--- src/rtl/ser_pkg.sv ---
// Shared definitions for the serializer-side DRAM port: arbiter state encoding
// and the 8-lane DRAM bus types.
package ser_pkg;

  typedef enum logic [1:0] {
    IDLE  = 2'b00,
    GRANT = 2'b01,
    DRAIN = 2'b10
  } arb_state_t;

  typedef logic [7:0][7:0]  dram_lanes_t;
  typedef logic [7:0][63:0] dram_addrs_t;

  // Index width for n items, never narrower than one bit.
  function automatic int idx_width(int n);
    return (n > 1) ? $clog2(n) : 1;
  endfunction

endpackage

--- src/rtl/ser_dram_arbiter_if.sv ---
// Bundle of the master-side request bus and the shared DRAM port seen by the arbiter.
interface ser_dram_arbiter_if
  import ser_pkg::*;
#(
  parameter int NREQ = 2
) ();

  logic        [NREQ-1:0]      req;
  logic        [NREQ-1:0][7:0] m_dram_en;
  logic        [NREQ-1:0]      m_dram_rdwr;
  dram_addrs_t [NREQ-1:0]      m_dram_addr;
  dram_lanes_t [NREQ-1:0]      m_dram_data_out;
  logic        [NREQ-1:0]      gnt;
  logic        [NREQ-1:0][7:0] m_dram_valid;

  logic        [7:0]           dram_en;
  logic                        dram_rdwr;
  dram_addrs_t                 dram_addr;
  dram_lanes_t                 dram_data_out;
  logic        [7:0]           dram_valid;

  modport slave (
    input  req, m_dram_en, m_dram_rdwr, m_dram_addr, m_dram_data_out, dram_valid,
    output gnt, m_dram_valid, dram_en, dram_rdwr, dram_addr, dram_data_out
  );

  modport master (
    output req, m_dram_en, m_dram_rdwr, m_dram_addr, m_dram_data_out, dram_valid,
    input  gnt, m_dram_valid, dram_en, dram_rdwr, dram_addr, dram_data_out
  );

endinterface

--- src/rtl/rr_pick.sv ---
// Rotating-priority encoder: first set request bit at or above ptr_i, wrapping.
module rr_pick #(
  parameter int NREQ = 2,
  parameter int IW   = 1
) (
  input  logic [NREQ-1:0] req_i,
  input  logic [IW-1:0]   ptr_i,
  output logic [IW-1:0]   idx_o,
  output logic            found_o
);

  function automatic logic [IW-1:0] wrap_add(logic [IW-1:0] p, int k);
    int s;
    s = int'(p) + k;
    return IW'((s >= NREQ) ? (s - NREQ) : s);
  endfunction

  // Scan from the far end back toward ptr_i so the closest requester wins.
  always_comb begin
    idx_o   = {IW{1'b0}};
    found_o = 1'b0;
    for (int k = NREQ - 1; k >= 0; k--) begin
      idx_o   = req_i[wrap_add(ptr_i, k)] ? wrap_add(ptr_i, k) : idx_o;
      found_o = found_o | req_i[wrap_add(ptr_i, k)];
    end
  end

endmodule

--- src/rtl/ser_dram_arbiter.sv ---
// Round-robin owner arbiter for the shared 8-lane DRAM port; the owner keeps the
// port while req is high, then a drain window routes late read returns to it.
module ser_dram_arbiter
  import ser_pkg::*;
#(
  parameter int NREQ         = 2,
  parameter int DRAIN_CYCLES = 20
) (
  input  logic              clk,
  input  logic              reset,
  ser_dram_arbiter_if.slave bus
);

  localparam int IW = idx_width(NREQ);
  localparam int CW = idx_width(DRAIN_CYCLES + 1);

  arb_state_t       state_q;
  logic [IW-1:0]    owner_q;
  logic [IW-1:0]    rr_ptr_q;
  logic [CW-1:0]    drain_cnt_q;
  logic [NREQ-1:0]  gnt_q;
  logic [7:0]       dram_en_q;
  logic             dram_rdwr_q;
  dram_addrs_t      dram_addr_q;
  dram_lanes_t      dram_data_q;

  logic [IW-1:0]    pick_idx;
  logic             pick_found;
  logic [IW-1:0]    owner_inc;
  logic             drain_done;

  rr_pick #(
    .NREQ(NREQ),
    .IW  (IW)
  ) u_pick (
    .req_i  (bus.req),
    .ptr_i  (rr_ptr_q),
    .idx_o  (pick_idx),
    .found_o(pick_found)
  );

  assign owner_inc  = (owner_q == IW'(NREQ - 1)) ? {IW{1'b0}} : (owner_q + IW'(1'b1));
  assign drain_done = (int'(drain_cnt_q) == (DRAIN_CYCLES - 1));

  // Ownership FSM; every DRAM-facing output is registered here.
  always_ff @(posedge clk) begin
    if (reset) begin
      state_q     <= IDLE;
      owner_q     <= {IW{1'b0}};
      rr_ptr_q    <= {IW{1'b0}};
      drain_cnt_q <= {CW{1'b0}};
      gnt_q       <= {NREQ{1'b0}};
      dram_en_q   <= 8'h00;
      dram_rdwr_q <= 1'b0;
      dram_addr_q <= {8{64'h0}};
      dram_data_q <= {8{8'h00}};
    end else begin
      case (state_q)
        IDLE: begin
          dram_en_q <= 8'h00;
          if (pick_found) begin
            owner_q <= pick_idx;
            gnt_q   <= {{(NREQ-1){1'b0}}, 1'b1} << pick_idx;
            state_q <= GRANT;
          end
        end
        GRANT: begin
          if (bus.req[owner_q]) begin
            dram_en_q   <= bus.m_dram_en[owner_q];
            dram_rdwr_q <= bus.m_dram_rdwr[owner_q];
            dram_addr_q <= bus.m_dram_addr[owner_q];
            dram_data_q <= bus.m_dram_data_out[owner_q];
          end else begin
            gnt_q       <= {NREQ{1'b0}};
            dram_en_q   <= 8'h00;
            drain_cnt_q <= {CW{1'b0}};
            rr_ptr_q    <= owner_inc;
            state_q     <= (DRAIN_CYCLES == 0) ? IDLE : DRAIN;
          end
        end
        DRAIN: begin
          dram_en_q <= 8'h00;
          gnt_q     <= {NREQ{1'b0}};
          if (drain_done) begin
            state_q <= IDLE;
          end else begin
            drain_cnt_q <= drain_cnt_q + CW'(1'b1);
          end
        end
        default: begin
          state_q   <= IDLE;
          gnt_q     <= {NREQ{1'b0}};
          dram_en_q <= 8'h00;
        end
      endcase
    end
  end

  // Read returns go only to the owner; anything arriving while idle is dropped.
  always_comb begin
    bus.m_dram_valid = {NREQ{8'h00}};
    for (int i = 0; i < NREQ; i++) begin
      bus.m_dram_valid[i] = ((state_q != IDLE) && (owner_q == IW'(i))) ? bus.dram_valid : 8'h00;
    end
  end

  assign bus.gnt           = gnt_q;
  assign bus.dram_en       = dram_en_q;
  assign bus.dram_rdwr     = dram_rdwr_q;
  assign bus.dram_addr     = dram_addr_q;
  assign bus.dram_data_out = dram_data_q;

endmodule

--- src/flat_wrapper.sv ---
// flat-port wrapper written by rule: the top's interface ports become plain ports
module ser_dram_arbiter_flat import ser_pkg::*;
#(
  parameter int NREQ         = 2,
  parameter int DRAIN_CYCLES = 20
)
  (clk, reset, bus_req, bus_m_dram_en, bus_m_dram_rdwr, bus_m_dram_addr, bus_m_dram_data_out, bus_dram_valid, bus_gnt, bus_m_dram_valid, bus_dram_en, bus_dram_rdwr, bus_dram_addr, bus_dram_data_out);
  ser_dram_arbiter_if #(.NREQ(NREQ)) bus_i ();
  input  logic clk;
  input  logic reset;
  input wire logic [$bits(bus_i.req)-1:0] bus_req;
  input wire logic [$bits(bus_i.m_dram_en)-1:0] bus_m_dram_en;
  input wire logic [$bits(bus_i.m_dram_rdwr)-1:0] bus_m_dram_rdwr;
  input wire logic [$bits(bus_i.m_dram_addr)-1:0] bus_m_dram_addr;
  input wire logic [$bits(bus_i.m_dram_data_out)-1:0] bus_m_dram_data_out;
  input wire logic [$bits(bus_i.dram_valid)-1:0] bus_dram_valid;
  output wire logic [$bits(bus_i.gnt)-1:0] bus_gnt;
  output wire logic [$bits(bus_i.m_dram_valid)-1:0] bus_m_dram_valid;
  output wire logic [$bits(bus_i.dram_en)-1:0] bus_dram_en;
  output wire logic [$bits(bus_i.dram_rdwr)-1:0] bus_dram_rdwr;
  output wire logic [$bits(bus_i.dram_addr)-1:0] bus_dram_addr;
  output wire logic [$bits(bus_i.dram_data_out)-1:0] bus_dram_data_out;
  assign bus_i.req = bus_req;
  assign bus_i.m_dram_en = bus_m_dram_en;
  assign bus_i.m_dram_rdwr = bus_m_dram_rdwr;
  assign bus_i.m_dram_addr = bus_m_dram_addr;
  assign bus_i.m_dram_data_out = bus_m_dram_data_out;
  assign bus_i.dram_valid = bus_dram_valid;
  assign bus_gnt = bus_i.gnt;
  assign bus_m_dram_valid = bus_i.m_dram_valid;
  assign bus_dram_en = bus_i.dram_en;
  assign bus_dram_rdwr = bus_i.dram_rdwr;
  assign bus_dram_addr = bus_i.dram_addr;
  assign bus_dram_data_out = bus_i.dram_data_out;
  ser_dram_arbiter #(.NREQ(NREQ), .DRAIN_CYCLES(DRAIN_CYCLES)) u_core (.clk(clk), .reset(reset), .bus(bus_i));
endmodule
--- config.mk ---
export PLATFORM = asap7
export DESIGN_NAME = ser_dram_arbiter_flat
export DESIGN_NICKNAME = d
export VERILOG_FILES = /design/src/rtl/ser_pkg.sv /design/src/rtl/ser_dram_arbiter_if.sv /design/src/rtl/rr_pick.sv /design/src/rtl/ser_dram_arbiter.sv /design/src/flat_wrapper.sv
export SDC_FILE = /design/constraint.sdc
export NUM_CORES = 1
export LEC_CHECK = 0
export BUFFER_PORTS_ARGS = -buffer_cell BUFx4_ASAP7_75t_R
export CAP_MARGIN = 15
export CORE_AREA = 2.5 2.5 59 59.2
export CORNER = TC
export CTS_BUF_LIST = BUFx8_ASAP7_75t_R
export DETAILED_ROUTE_END_ITERATION = 6
export DIE_AREA = 0 0 61.5 61.7
export GPL_TIMING_DRIVEN = 0
export PLACE_DENSITY_LB_ADDON = 0.05
export SYNTH_ARGS = -nofsm -noshare
export SYNTH_HDL_FRONTEND = slang
export SYNTH_SLANG_ARGS = --single-unit
--- constraint.sdc ---
# times in ps, capacitances in fF
create_clock -name clk -period 265 [get_ports clk]
set_input_delay 53 -clock clk [delete_from_list [all_inputs] [get_ports clk]]
set_output_delay 53 -clock clk [all_outputs]
set_load 0.5 [all_outputs]
## Word-level counts from Yosys, hierarchy flattened

Index checks and enable logic that the tools add are counted.

- Multiplexer cells: 31
- Bitwise operators: 4
- Eq/ne operators: 7
- $lt $le $gt $ge: 5
- Add/subtract/negate cells: 5
- Shifts and indexed selects: 1
- Reductions and logical operators: 12

Operators with widths:

| cell | count |
|---|---|
| $mux 512 | 2 |
| $mux 64 | 2 |
| $mux 8 | 4 |
| $mux 1 | 13 |
| $mux 2 | 5 |
| $mux 5 | 2 |
| $pmux 5 s2 | 1 |
| $reduce_and 2->1 | 4 |
| $lt 1x2->1 const B | 3 |
| $pmux 2 s3 | 1 |
| $reduce_and 3->1 | 2 |
| $add 5x1->5 const B | 1 |
| $eq 5x5->1 const B | 1 |
| $ne 2x1->1 const B | 2 |
| $ne 2x2->1 const B | 2 |
| $pmux 2 s2 | 1 |
| $reduce_bool 2->1 | 2 |
| $not 1->1 | 3 |
| $reduce_or 3->1 | 1 |
| $add 1x1->2 const B | 1 |
| $eq 2x1->1 const B | 1 |
| $eq 2x2->1 const B | 1 |
| $ge 1x2->1 const B | 1 |
| $ge 2x2->1 const B | 1 |
| 6 further kinds | 8 |

- Register bits after elaboration: 596
- Input port bits: 1,182
- Output and inout port bits: 603

## Logic depth before layout (Yosys ltp)

Gate-level depths: netlist of the first run.

- Word-level depth: 10
- Depth in mapped cells: 7
- Depth with buffers taken out: 5

## Cells and area by module

Synthesis of the first run repeated with hierarchy kept, for this count alone.

- Cell total of the unflattened synthesis: 3,984
- Area, all modules: 460.815 um^2

Modules (own cells, without submodules):

| module | cells an instance | area each (um^2) | sequential area each (um^2) | instances |
|---|---|---|---|---|
| ser_dram_arbiter | 3,981 | 460.553 | 173.794 | 1 |
| rr_pick | 3 | 0.262 | 0.000 | 1 |

## Worst setup path before layout of the first run

No wires, ideal clock.

- Path kind: reg2reg
- From: register u_core.state_q[0]
- To: register u_core.dram_addr_q, in the netlist u_core.bus.dram_addr[100]
- Data arrival time: 252.0 ps
- Stages on the path, launching flop included: 8
- Library setup time: 6.8 ps
- Setup slack: 6.3 ps
- Path through: DFFHQNx1 -> INVx2 -> NAND2x2 -> BUFx6f -> BUFx2 -> BUFx2 -> OR3x1 -> OA211x2

- Cells in the longest elaborated chain, start to end: 2

RTL lines:

| element | RTL line | RTL |
|---|---|---|
| start: declaration | ser_dram_arbiter.sv:17 | `arb_state_t state_q;` |
| start signal: assignment | ser_dram_arbiter.sv:78 | `state_q <= (DRAIN_CYCLES == 0) ? IDLE : DRAIN;` |
| $eq 2x1->1 | ser_dram_arbiter.sv:58 | `case (state_q)` |
| $reduce_and 2->1 (no line) | n/a |  |
| end signal: assignment | ser_dram_arbiter.sv:55 | `dram_addr_q <= {8{64'h0}};` |
| end signal: assignment | ser_dram_arbiter.sv:71 | `dram_addr_q <= bus.m_dram_addr[owner_q];` |
| end: declaration | ser_dram_arbiter.sv:24 | `dram_addrs_t dram_addr_q;` |

No other way between the ends.
A chain may end at the register's enable or synchronous reset.

## Worst setup path in the final report of the first run

- From: register u_core.owner_q
- To: register u_core.dram_addr_q, in the netlist u_core.bus.dram_addr[85]

- Cells in the longest elaborated chain, start to end: 3
- Elaborated cells on any way between the ends: 5
- Classes of those cells: 4 x mux; 1 x reduce/logical

RTL lines:

| element | RTL line | RTL |
|---|---|---|
| start: declaration | ser_dram_arbiter.sv:18 | `logic [IW-1:0] owner_q;` |
| start signal: assignment | ser_dram_arbiter.sv:49 | `owner_q <= {IW{1'b0}};` |
| start signal: assignment | ser_dram_arbiter.sv:62 | `owner_q <= pick_idx;` |
| $mux 1 (not written as such) (2 in a row) | ser_dram_arbiter.sv:68 | `if (bus.req[owner_q]) begin` |
| $reduce_and 2->1 (no line) | n/a |  |

Parallel ways exist; a longest one is shown, timed or not. The select of a mux whose other input is x is not followed.

==> results of run 1 <==
## critical path: stages (launching register included)
cell and delay, ps:
DFFHQNx1 58, BUFx10 29, INVx11 11, BUFx3 23, BUFx12f 18, BUFx12f 25
BUFx6f 23, BUFx12f 18, BUFx12f 30, AO21x2 31, OR3x1 31, OA211x2 37
## placed cells by master (no fill, tap or decap), types with 2 or more instances in the layout
master    instances
AND3x4            4
NOR2x1            3
AOI21x1           5
AO21x2           18
NAND2x1           4
OR2x2             3
BUFx2          1399
INVx3             6
BUFx3            83
BUFx12f          48
INVx6             2
DFFHQNx1        594
INVx1           624
BUFx6f           42
AND2x2          590
INVx2             9
BUFx8           115
DFFHQNx2          2
OAI21x1           2
AND3x1           21
BUFx4f           11
AO21x1          573
NAND2x2           2
BUFx4          1772
OR3x1           583
OA21x2            6
OA211x2         578
## timing repair
item / CTS / global route
setup buffers: 23 / 12
cloned: 8 / 14
resized for setup: 179 / 103
setup endpoints to repair: 1199 / 1197
endpoints found under the hold margin: 590 / 0
hold buffers: 1128 / 0
pin swaps: 35 / 16
## sequential cells by signal, summed over array words and instances (netlist names)
name and flops:
u_core.bus.dram_addr 512, u_core.bus.dram_rdwr 1, u_core.bus.dram_data_out 64, u_core.owner_q 1, u_core.drain_cnt_q 5, u_core.rr_ptr_q 1, u_core.bus.gnt 2, u_core.bus.dram_en 8
u_core.state_q 2
## Yosys cell counts (2+ instances only)
| library cell | count | share of area [%] |
|---|---|---|
| AND3x1 | 25 | 0.48 |
| INVx1 | 594 | 5.7 |
| DFFHQNx1 | 596 | 38 |
| OAI21x1 | 2 | 0.051 |
| NOR2x1 | 3 | 0.057 |
| AO21x1 | 591 | 11 |
| BUFx3 | 61 | 1.2 |
| NAND2x1 | 5 | 0.096 |
| BUFx4f | 8 | 0.20 |
| INVx2 | 2 | 0.025 |
| BUFx2 | 313 | 5.0 |
| BUFx6f | 8 | 0.25 |
| AOI21x1 | 5 | 0.13 |
| OR3x1 | 583 | 11 |
| OA21x2 | 6 | 0.13 |
| OA211x2 | 578 | 15 |
| OR2x2 | 3 | 0.057 |
| AND2x2 | 590 | 11 |
## routing by layer
layer	vias to the layer above	wire length (µm)	track usage, %
M5	12	3080	5.39
M1	19500	-	-
M2	29000	14000	22.7
M6	6	4	0.0114
M7	-	1	0
M4	1182	4570	6.97
M3	3308	14500	18.8
## area by class of cell
class | count | area, µm²
plain buffers | 389 | 37.1
clock inverters | 46 | 2.74
clock buffers | 115 | 20.1
inverters | 597 | 26.3
flip-flops and latches | 596 | 174
repair buffers | 2967 | 273
fillers | 15300 | 2400
multi-input cells | 2399 | 228
well taps | 629 | 18.3
## logic make-up (layout without fill, tap and decap cells)
family | count (synthesis) | in the layout | synth area share (%)
and+or+nand+nor | 1214 | 1214 | 23.2
AOI/OAI and AO/OA | 1185 | 1185 | 26.4
buffers and inverters | 987 | 4114 | 12.3
DFF | 596 | 596 | 38.0
## per-stage QoR
stage	instances	utilization [%]	hold WS, ps	TNS [ps]
3_3_place_gp	6394	20.7	67.1	-64512
4_1_cts	7714	24.3	0.0334	-72674
2_1_floorplan	3982	-	64.2	0
6_report	7738	24.5	23.3	-55970
5_1_grt	7738	24.5	6.49	-85100
3_5_place_dp	6394	20.7	68.3	-64248
## worst max-delay path by stage
| stage | end | depth (start not counted) | start | slack (ps) |
|---|---|---|---|---|
| 2_1_floorplan | u_core.bus.dram_addr[100]$_SDFFE_PP0P_ | 7 | u_core.state_q[0]$_SDFFE_PP0P_ | 6 |
| 3_5_place_dp | u_core.bus.dram_data_out[23]$_SDFFE_PP0P_ | 7 | bus_req[1] | -120 |
| 3_3_place_gp | u_core.bus.dram_data_out[31]$_SDFFE_PP0P_ | 7 | bus_req[1] | -120 |
| 6_report | u_core.bus.dram_addr[85]$_SDFFE_PP0P_ | 11 | u_core.owner_q$_SDFFE_PP0P_ | -124 |
| 5_1_grt | bus_m_dram_valid[9] | 6 | u_core.owner_q$_SDFFE_PP0P_ | -162 |
| 4_1_cts | bus_m_dram_valid[8] | 6 | u_core.owner_q$_SDFFE_PP0P_ | -158 |
## where the power goes
group | internal, µW | total (µW) | switching [µW]
registers | 3100 | 3170 | 70.6
clock network | 1500 | 2690 | 1190
logic | 2050 | 3590 | 1540
==> results.sh, run 1 <==
export IMPL_p_leak_uw=0.814
export IMPL_clk_pin_slew_ps=16
export IMPL_cts_root_buffer="BUFx8"
export IMPL_grt_ovfl_total=0
export IMPL_wl_per_cell_um=4.67
export IMPL_crit_arrival_ps=501
export IMPL_portBuffers=1783
export IMPL_gp_congestion=0.609
export IMPL_ys_seq_area_share_pct=38.0
export IMPL_holdPathStages=5
export IMPL_rows=209
export IMPL_rrSetupSlack_ps=-124
export IMPL_r2r_start="u_core.owner_q$_SDFFE_PP0P_"
export IMPL_drt_iter0_markers=812
export IMPL_clkLatencyLatePin_ps=121
export IMPL_synth_area_um2=458
export IMPL_clockBufferDepth=4
export IMPL_design_area_um2=780
export IMPL_fin_crit_sh_pct=147
export IMPL_dp_slack_ps=-120
export IMPL_fin_ws_ps=-124
export IMPL_cts_buffers_inserted=96
export IMPL_fin_skew_ps=8.10
export IMPL_endpoint_kind="flip-flop"
export IMPL_fp_dieH_um=61.7
export IMPL_placed_area_um2=658
export IMPL_start_kind="flip-flop"
export IMPL_dpl_hpwl_um=30500
export IMPL_syn_avg_cell_area_um2=0.115
export IMPL_p_total_uw=9450
export IMPL_grt_pass1_wl_um=45200
export IMPL_cts_tree="done"
export IMPL_finalMaxSlewViolations=0
export IMPL_crit_path_max_fanout=10
export IMPL_holdPathEnd="u_core.bus.dram_addr[41]$_SDFFE_PP0P_"
export IMPL_slew_headroom_pct=73.5
export IMPL_num_io_pins=1785
export IMPL_ys_ff_latch=596
export IMPL_fmax_ghz=2.57
export IMPL_ff2ff_path_depth=11
export IMPL_synthFlopType="DFFHQNx1"
export IMPL_drv_cap=0
export IMPL_path_class="flip-flop to flip-flop"
export IMPL_syn_to_final_growth_pct=70.4
export IMPL_cp_required_ps=377
export IMPL_holdCritStartpoint="bus_m_dram_addr[553]"
export IMPL_yosys_warnings=1
export IMPL_syn_inst=3982
export IMPL_cts_htree_levels=3
export IMPL_finalHoldViolCount=0
export IMPL_layout_nets=8228
export IMPL_die_area_mm2=0.00379
export IMPL_grt_usage_pct=10.9
export IMPL_setup_viol=805
export IMPL_routed_via_density=6.86
export IMPL_insertedDiodeCount=0
export IMPL_num_vias=53100
export IMPL_grt_pass1_vias=48300
export IMPL_grt_max_degree=14
export IMPL_synth_async_reset_ratio_pct=0
export IMPL_die_w_um=61.5
export IMPL_violations="negative setup slack"
export IMPL_status="finished with violations"
export IMPL_start_util_pct=14.4
export IMPL_wl_um=36200
export IMPL_r2r_end="u_core.bus.dram_addr[85]$_SDFFE_PP0P_"
export IMPL_core_mm2=0.00318
export IMPL_worst_pin_slew_ps=84.8
export IMPL_postRouteAntennaNets=0
export IMPL_clkSinkCount=596
export IMPL_yosysUniqueCellTypes=27
export IMPL_drc=0
export IMPL_syn_nets=5164
export IMPL_ir_drop_v=0.00368
export IMPL_rsz0062_at_grt="true"
export IMPL_drive_gt1_share_pct=66.0
export IMPL_min_path_type="input pin to flip-flop"
export IMPL_drtPass1Iterations=4
export IMPL_min_period_ps=389
export IMPL_power_density_mw_per_mm2=12100
Power figures use the tool's default switching activity.
==> run 2: changes to the inputs <==
- CTS_BUF_LIST: BUFx8_ASAP7_75t_R -> BUFx16f_ASAP7_75t_R
==> run 2 against run 1 <==
  * The flow still finishes with violations (negative setup slack)
  * Combinational power shrank 9.7%
  * Cell count shrank 16%
  * Clock skew grew 4.0 ps
  * Worst setup slack gained 18 ps
  * Register-to-register slack gained 29 ps
  * Final area shrank 11%
  * Core utilization shrank 2.8 points
  * Maximum frequency grew 4.9%
  * Critical path type is now flip-flop to primary output
  * Largest cell class unchanged
==> results.sh, run 2 (same netlist as run 1, synthesis figures left out) <==
export IMPL_status="finished with violations"
export IMPL_violations="negative setup slack"
export IMPL_p_total_uw=8830
export IMPL_fmax_ghz=2.70
export IMPL_utilization_pct=21.7
export IMPL_grt_pass1_wl_um=43700
export IMPL_whs_ps=26.2
export IMPL_grt_usage_pct=10.7
export IMPL_clockBufferDepth=3
export IMPL_finalMaxSlewViolations=0
export IMPL_die_w_um=61.5
export IMPL_rows=209
export IMPL_portBuffers=1783
export IMPL_clk_pin_slew_ps=15
export IMPL_crit_arrival_ps=318
export IMPL_fp_dieH_um=61.7
export IMPL_cp_required_ps=212
export IMPL_die_area_mm2=0.00379
export IMPL_drc=0
export IMPL_cts_buffers_inserted=44
export IMPL_gp_congestion=0.609
export IMPL_core_mm2=0.00318
export IMPL_worst_pin_slew_ps=83.4
export IMPL_ir_drop_v=0.00526
export IMPL_rsz0062_at_grt="true"
export IMPL_wl_per_cell_um=5.45
export IMPL_fin_ws_ps=-106
export IMPL_drive_gt1_share_pct=59.4
export IMPL_endpoint_kind="primary output"
export IMPL_drv_cap=0
export IMPL_dpl_hpwl_um=30500
export IMPL_num_vias=46900
export IMPL_postRouteAntennaNets=0
export IMPL_start_kind="flip-flop"
export IMPL_setup_viol=602
export IMPL_syn_to_final_growth_pct=51.2
export IMPL_fillers=14700
export IMPL_start_util_pct=14.4
export IMPL_path_class="flip-flop to primary output"
export IMPL_drtPass1Iterations=4
export IMPL_insertedDiodeCount=0
export IMPL_mostFrequentLayoutCell="BUFx4"
export IMPL_clkSinkCount=596
export IMPL_cts_htree_levels=2
export IMPL_p_leak_uw=0.731
export IMPL_grt_pass1_vias=42400
export IMPL_finalHoldViolCount=0
export IMPL_cts_root_buffer="BUFx16f"
export IMPL_fin_skew_ps=12.1
export IMPL_design_area_um2=692
export IMPL_min_path_type="input pin to flip-flop"
export IMPL_largest_reg_flops=512
export IMPL_slew_headroom_pct=73.9
export IMPL_routed_via_density=7.18
export IMPL_final_cell_mix="BUFx4, INVx1, DFFHQNx1"
export IMPL_placed_area_um2=658
export IMPL_grt_ovfl_total=0
export IMPL_layout_nets=7059
export IMPL_wl_um=35600
export IMPL_cts_tree="done"
export IMPL_num_io_pins=1785
export IMPL_crit_path_max_fanout=5
export IMPL_clkLatencyLatePin_ps=94
export IMPL_power_density_mw_per_mm2=12800
export IMPL_grt_max_degree=20
export IMPL_min_period_ps=371
export IMPL_drt_iter0_markers=790
export IMPL_fin_crit_sh_pct=140
==> run 2: final timing paths <==
path                             startpoint                                endpoint  slack, ps  depth (start not counted)
min                                   reset      u_core.drain_cnt_q[3]$_SDFFE_PP0P_         26                          4
max reg2reg     u_core.owner_q$_SDFFE_PP0P_  u_core.bus.dram_addr[162]$_SDFFE_PP0P_        -95                         10
min reg2reg  u_core.bus.gnt[1]$_SDFFE_PP0P_          u_core.bus.gnt[1]$_SDFFE_PP0P_         69                          2
max             u_core.owner_q$_SDFFE_PP0P_                     bus_m_dram_valid[2]       -106                          8
==> run 2: cell type report <==
cell class	count	area, µm²	area share (%)
multi-input cells	2399	228	32.9
repair buffers	1849	191	27.6
flip-flops and latches	596	174	25.1
plain buffers	390	37.2	5.38
inverters	597	26.3	3.80
well taps	629	18.3	2.65
clock buffers	47	15.1	2.18
clock inverters	31	2.39	0.346
==> run 2: repair_timing <==
action / 4_1_cts / 5_1_grt
hold buffers: 20 / 0
pin swaps: 34 / 7
gates resized for setup: 211 / 56
setup buffers: 28 / 6
gates cloned: 8 / 5
endpoints found under the setup margin: 792 / 616
endpoints found under the hold margin: 18 / 0
==> run 2: metrics by stage <==
stage | worst slack [ps] | setup TNS, ps | std cells
after floorplan | 6.27 | 0 | 3982
after global placement | -120 | -64512 | 6394
after detailed placement | -120 | -64248 | 6394
after CTS | -130 | -55499 | 6528
after global routing | -126 | -56347 | 6538
final | -106 | -41712 | 6538
==> run 2: where the power goes <==
part / internal [µW] / total [µW] / switching, µW
registers: 3100 / 3170 / 70.6
logic: 1830 / 3240 / 1400
clock network: 1250 / 2420 / 1170
==> run 2: routing by layer <==
| metal | up-vias | share of wire [%] | track usage [%] | wire [µm] |
|---|---|---|---|---|
| M1 | 17200 | - | - | - |
| M5 | 12 | 11 | 7.19 | 4100 |
| M3 | 3127 | 37 | 17.1 | 13200 |
| M2 | 25500 | 36 | 20.6 | 12800 |
| M4 | 1151 | 16 | 8.97 | 5600 |
| M6 | 0 | 0.0056 | 0.00649 | 2 |
| M7 | - | 0 | 0 | 0 |
==> run 2: critical path: stages, from the launching register on <==
cell	delay [ps]
DFFHQNx1	58
BUFx10	29
BUFx4f	22
BUFx6f	17
BUFx12f	15
BUFx12f	17
BUFx12f	17
AND3x1	28
BUFx4f	21
==> run 3: changes to the inputs <==
- ABC_AREA: not set -> 1
- CORE_AREA: 2.5 2.5 59 59.2 -> 2.5 2.5 58.5 58.7
- DIE_AREA: 0 0 61.5 61.7 -> 0 0 61 61.2
==> run 3 against run 2 <==
  * The run still ends with negative setup slack unresolved
  * Synthesized area increased by 10%
  * Non-clock buffer count increased by 1647
  * Clock power about the same
  * Combinational power increased by 13%
  * Via count increased by 11%
  * Die area decreased by 1.6%
  * Critical path type is now flip-flop to flip-flop
  * Critical endpoint is now u_core.bus.dram_data_out[32]$_SDFFE_PP0P_
==> results.sh, run 3 <==
export IMPL_grt_pass1_wl_um=43700
export IMPL_routed_via_density=6.39
export IMPL_fin_ws_ps=-66.3
export IMPL_finalNonFillerCells=8188
export IMPL_drc=0
export IMPL_synth_comb_area_leader="compound AO/OA/AOI/OAI gates"
export IMPL_syn_nets=5109
export IMPL_rrSetupSlack_ps=-66
export IMPL_ir_drop_v=0.00620
export IMPL_synth_commonest_cells="INVx1, DFFHQNx1, AO21x1, AND2x2, AOI211x1"
export IMPL_p_leak_uw=0.906
export IMPL_min_path_type="input pin to flip-flop"
export IMPL_slew_headroom_pct=75.6
export IMPL_mostFrequentLayoutCell="BUFx2"
export IMPL_critical_path_max_stage_delay_ps=56
export IMPL_synth_top_cell_area_share_pct=34.4
export IMPL_syn_inst=3927
export IMPL_clkLatencyLatePin_ps=95
export IMPL_start_kind="flip-flop"
export IMPL_fillers=15400
export IMPL_fmax_ghz=3.02
export IMPL_drtPass1Iterations=5
export IMPL_num_io_pins=1785
export IMPL_postRouteAntennaNets=0
export IMPL_cts_root_buffer="BUFx16f"
export IMPL_clk_pin_slew_ps=16
export IMPL_synth_adder_area_share_pct=0
export IMPL_min_period_ps=331
export IMPL_ys_ff_latch=596
export IMPL_post_synth_and_or_nand_nor_area_fraction_pct=22.3
export IMPL_portBuffers=1783
export IMPL_rows=207
export IMPL_crit_path_cell_trace="BUFx3, INVx4, BUFx6f, NOR2x2, NOR3x2, INVx4, BUFx16f, BUFx6f, BUFx12f, BUFx12f, BUFx12f, AOI211x1, NOR2x1"
export IMPL_syn_avg_cell_area_um2=0.128
export IMPL_synth_most_common_cell="INVx1"
export IMPL_cts_buffers_inserted=44
export IMPL_fp_dieH_um=61.2
export IMPL_wl_per_cell_um=4.20
export IMPL_die_area_mm2=0.00373
export IMPL_final_cell_mix="BUFx2, BUFx4, INVx1"
export IMPL_fin_crit_sh_pct=125
export IMPL_wl_m4_um=4130
export IMPL_grt_pass1_vias=48000
export IMPL_gp_congestion=0.605
export IMPL_m3_length_um=14100
export IMPL_drv_cap=0
export IMPL_largest_reg_flops=512
export IMPL_whs_ps=6.56
export IMPL_clkSinkCount=596
export IMPL_cp_slowest_cell="DFFHQNx1"
export IMPL_insertedDiodeCount=0
export IMPL_path_common_cell="BUFx12f"
export IMPL_violations="negative setup slack"
export IMPL_num_vias=52300
export IMPL_cts_tree="done"
export IMPL_grt_ovfl_total=0
export IMPL_finalHoldViolCount=0
export IMPL_m2_length_um=12900
export IMPL_wl_um=34400
export IMPL_cts_htree_levels=2
export IMPL_seqCellArea_um2=174
export IMPL_synth_area_um2=505
export IMPL_cp_required_ps=346
export IMPL_start_util_pct=16.1
export IMPL_multi_input_area_um2=268
export IMPL_core_mm2=0.00313
export IMPL_crit_arrival_ps=413
export IMPL_yosys_warnings=1
export IMPL_fin_skew_ps=10.7
export IMPL_grt_usage_pct=10.6
export IMPL_synth_compound_area_share_pct=30.6
export IMPL_grt_max_degree=20
export IMPL_setup_viol=597
export IMPL_power_density_mw_per_mm2=10600
export IMPL_die_w_um=61
export IMPL_synth_xor_area_share_pct=0.0636
export IMPL_synth_async_reset_ratio_pct=0
export IMPL_clockBufferDepth=3
export IMPL_drt_iter0_markers=336
export IMPL_path_class="flip-flop to flip-flop"
export IMPL_topRoutingLayerUsed="M6"
export IMPL_rsz0062_at_grt="true"
export IMPL_synth_top_cells_by_area="DFFHQNx1, AOI211x1, AO21x1, AND2x2, NOR2x1"
export IMPL_syn_to_final_growth_pct=74.5
export IMPL_yosysUniqueCellTypes=24
export IMPL_layout_nets=8714
export IMPL_yosysTopAreaCell="DFFHQNx1"
export IMPL_crit_path_max_fanout=8
export IMPL_worst_pin_slew_ps=78.0
export IMPL_drive_gt1_share_pct=61.7
export IMPL_status="finished with violations"
export IMPL_ys_seq_area_share_pct=34.4
export IMPL_finalMaxSlewViolations=0
export IMPL_synthFlopType="DFFHQNx1"
export IMPL_dp_cells=6333
export IMPL_endpoint_kind="flip-flop"
export IMPL_dpl_hpwl_um=28600
==> run 3: cell types whose count changed in the layout (fill, tap and decap cells not counted), moves of 38 or more <==
cell,previous run,this run
NOR2x2,1,102
OA211x2,578,0
BUFx2,289,1819
BUFx3,76,38
OR3x1,583,0
BUFx12f,42,192
AOI211x1,1,577
NOR2x1,3,484
==> run 3: area by class of cell <==
cell class                 count  share of cell area (%)
buffer                       322                    5.00
tap                          623                    2.06
timing repair buffer        3564                    37.8
inverter                     603                    3.01
clock buffer                  46                    1.68
multi-input combinational   2401                    30.5
clock inverter                33                   0.280
sequential                   596                    19.7
==> run 3: per-stage QoR <==
step                setup TNS (ps)  util [%]  cell area, µm²  power [µW]  worst slack (ps)
floorplan                        0         -             505        4840             0.804
global placement            -44975      22.5             705        6230              -108
detailed placement          -45040      22.5             705        6220              -105
CTS                         -34163      27.3             853        9330             -70.7
global route                -40805      28.2             881        9680             -81.0
finish                      -30764      28.2             881        9330             -66.3
==> run 3: path summary, 6_finish.rpt <==
path / end / start / cells after the start
setup reg to reg: u_core.bus.dram_data_out[32]$_SDFFE_PP0P_ / u_core.owner_q$_SDFFE_PP0P_ / 13
setup / recovery: u_core.bus.dram_data_out[32]$_SDFFE_PP0P_ / u_core.owner_q$_SDFFE_PP0P_ / 13
hold / removal: u_core.bus.dram_addr[385]$_SDFFE_PP0P_ / bus_m_dram_addr[385] / 4
hold reg to reg: u_core.bus.gnt[0]$_SDFFE_PP0P_ / u_core.bus.gnt[0]$_SDFFE_PP0P_ / 3
==> run 3: worst max-delay path, delay by kind of cell, from the launching register on <==
| kind | cells | cell delay (ps) |
|---|---|---|
| buffers and inverters | 9 | 173 |
| flip-flops | 1 | 56 |
| AO/OA/AOI/OAI | 1 | 29 |
| AND/OR/NAND/NOR | 3 | 47 |
==> run 3: routing by layer <==
metal,up-vias,global-route usage [%]
M5,14,6.28
M7,-,0
M6,0,0
M1,19900,-
M2,28200,20.2
M3,2979,18.5
M4,1220,7.79
==> run 3: power by group <==
| group | total (µW) | switching (µW) | internal (µW) |
|---|---|---|---|
| sequential | 3250 | 147 | 3100 |
| combinational | 3650 | 1520 | 2130 |
| clock | 2420 | 1190 | 1230 |
| total | 9330 | 2860 | 6470 |
==> run 3: timing repair <==
action	4_1_cts	5_1_grt
cloned	91	10
pin swaps	137	110
setup buffers	45	21
setup endpoints to repair	959	618
gates resized for setup	381	86
hold buffers	1311	313
hold endpoints to repair	585	313
==> run 3: logic make-up (layout without fill, tap and decap cells) <==
kind of cell              count (synthesis)  after routing
AOI/OAI and AO/OA                      1183           1183
buffers and inverters                   930           4568
xor gates and xnor gates                  2              2
DFF                                     596            596
and+or+nand+nor                        1216           1216
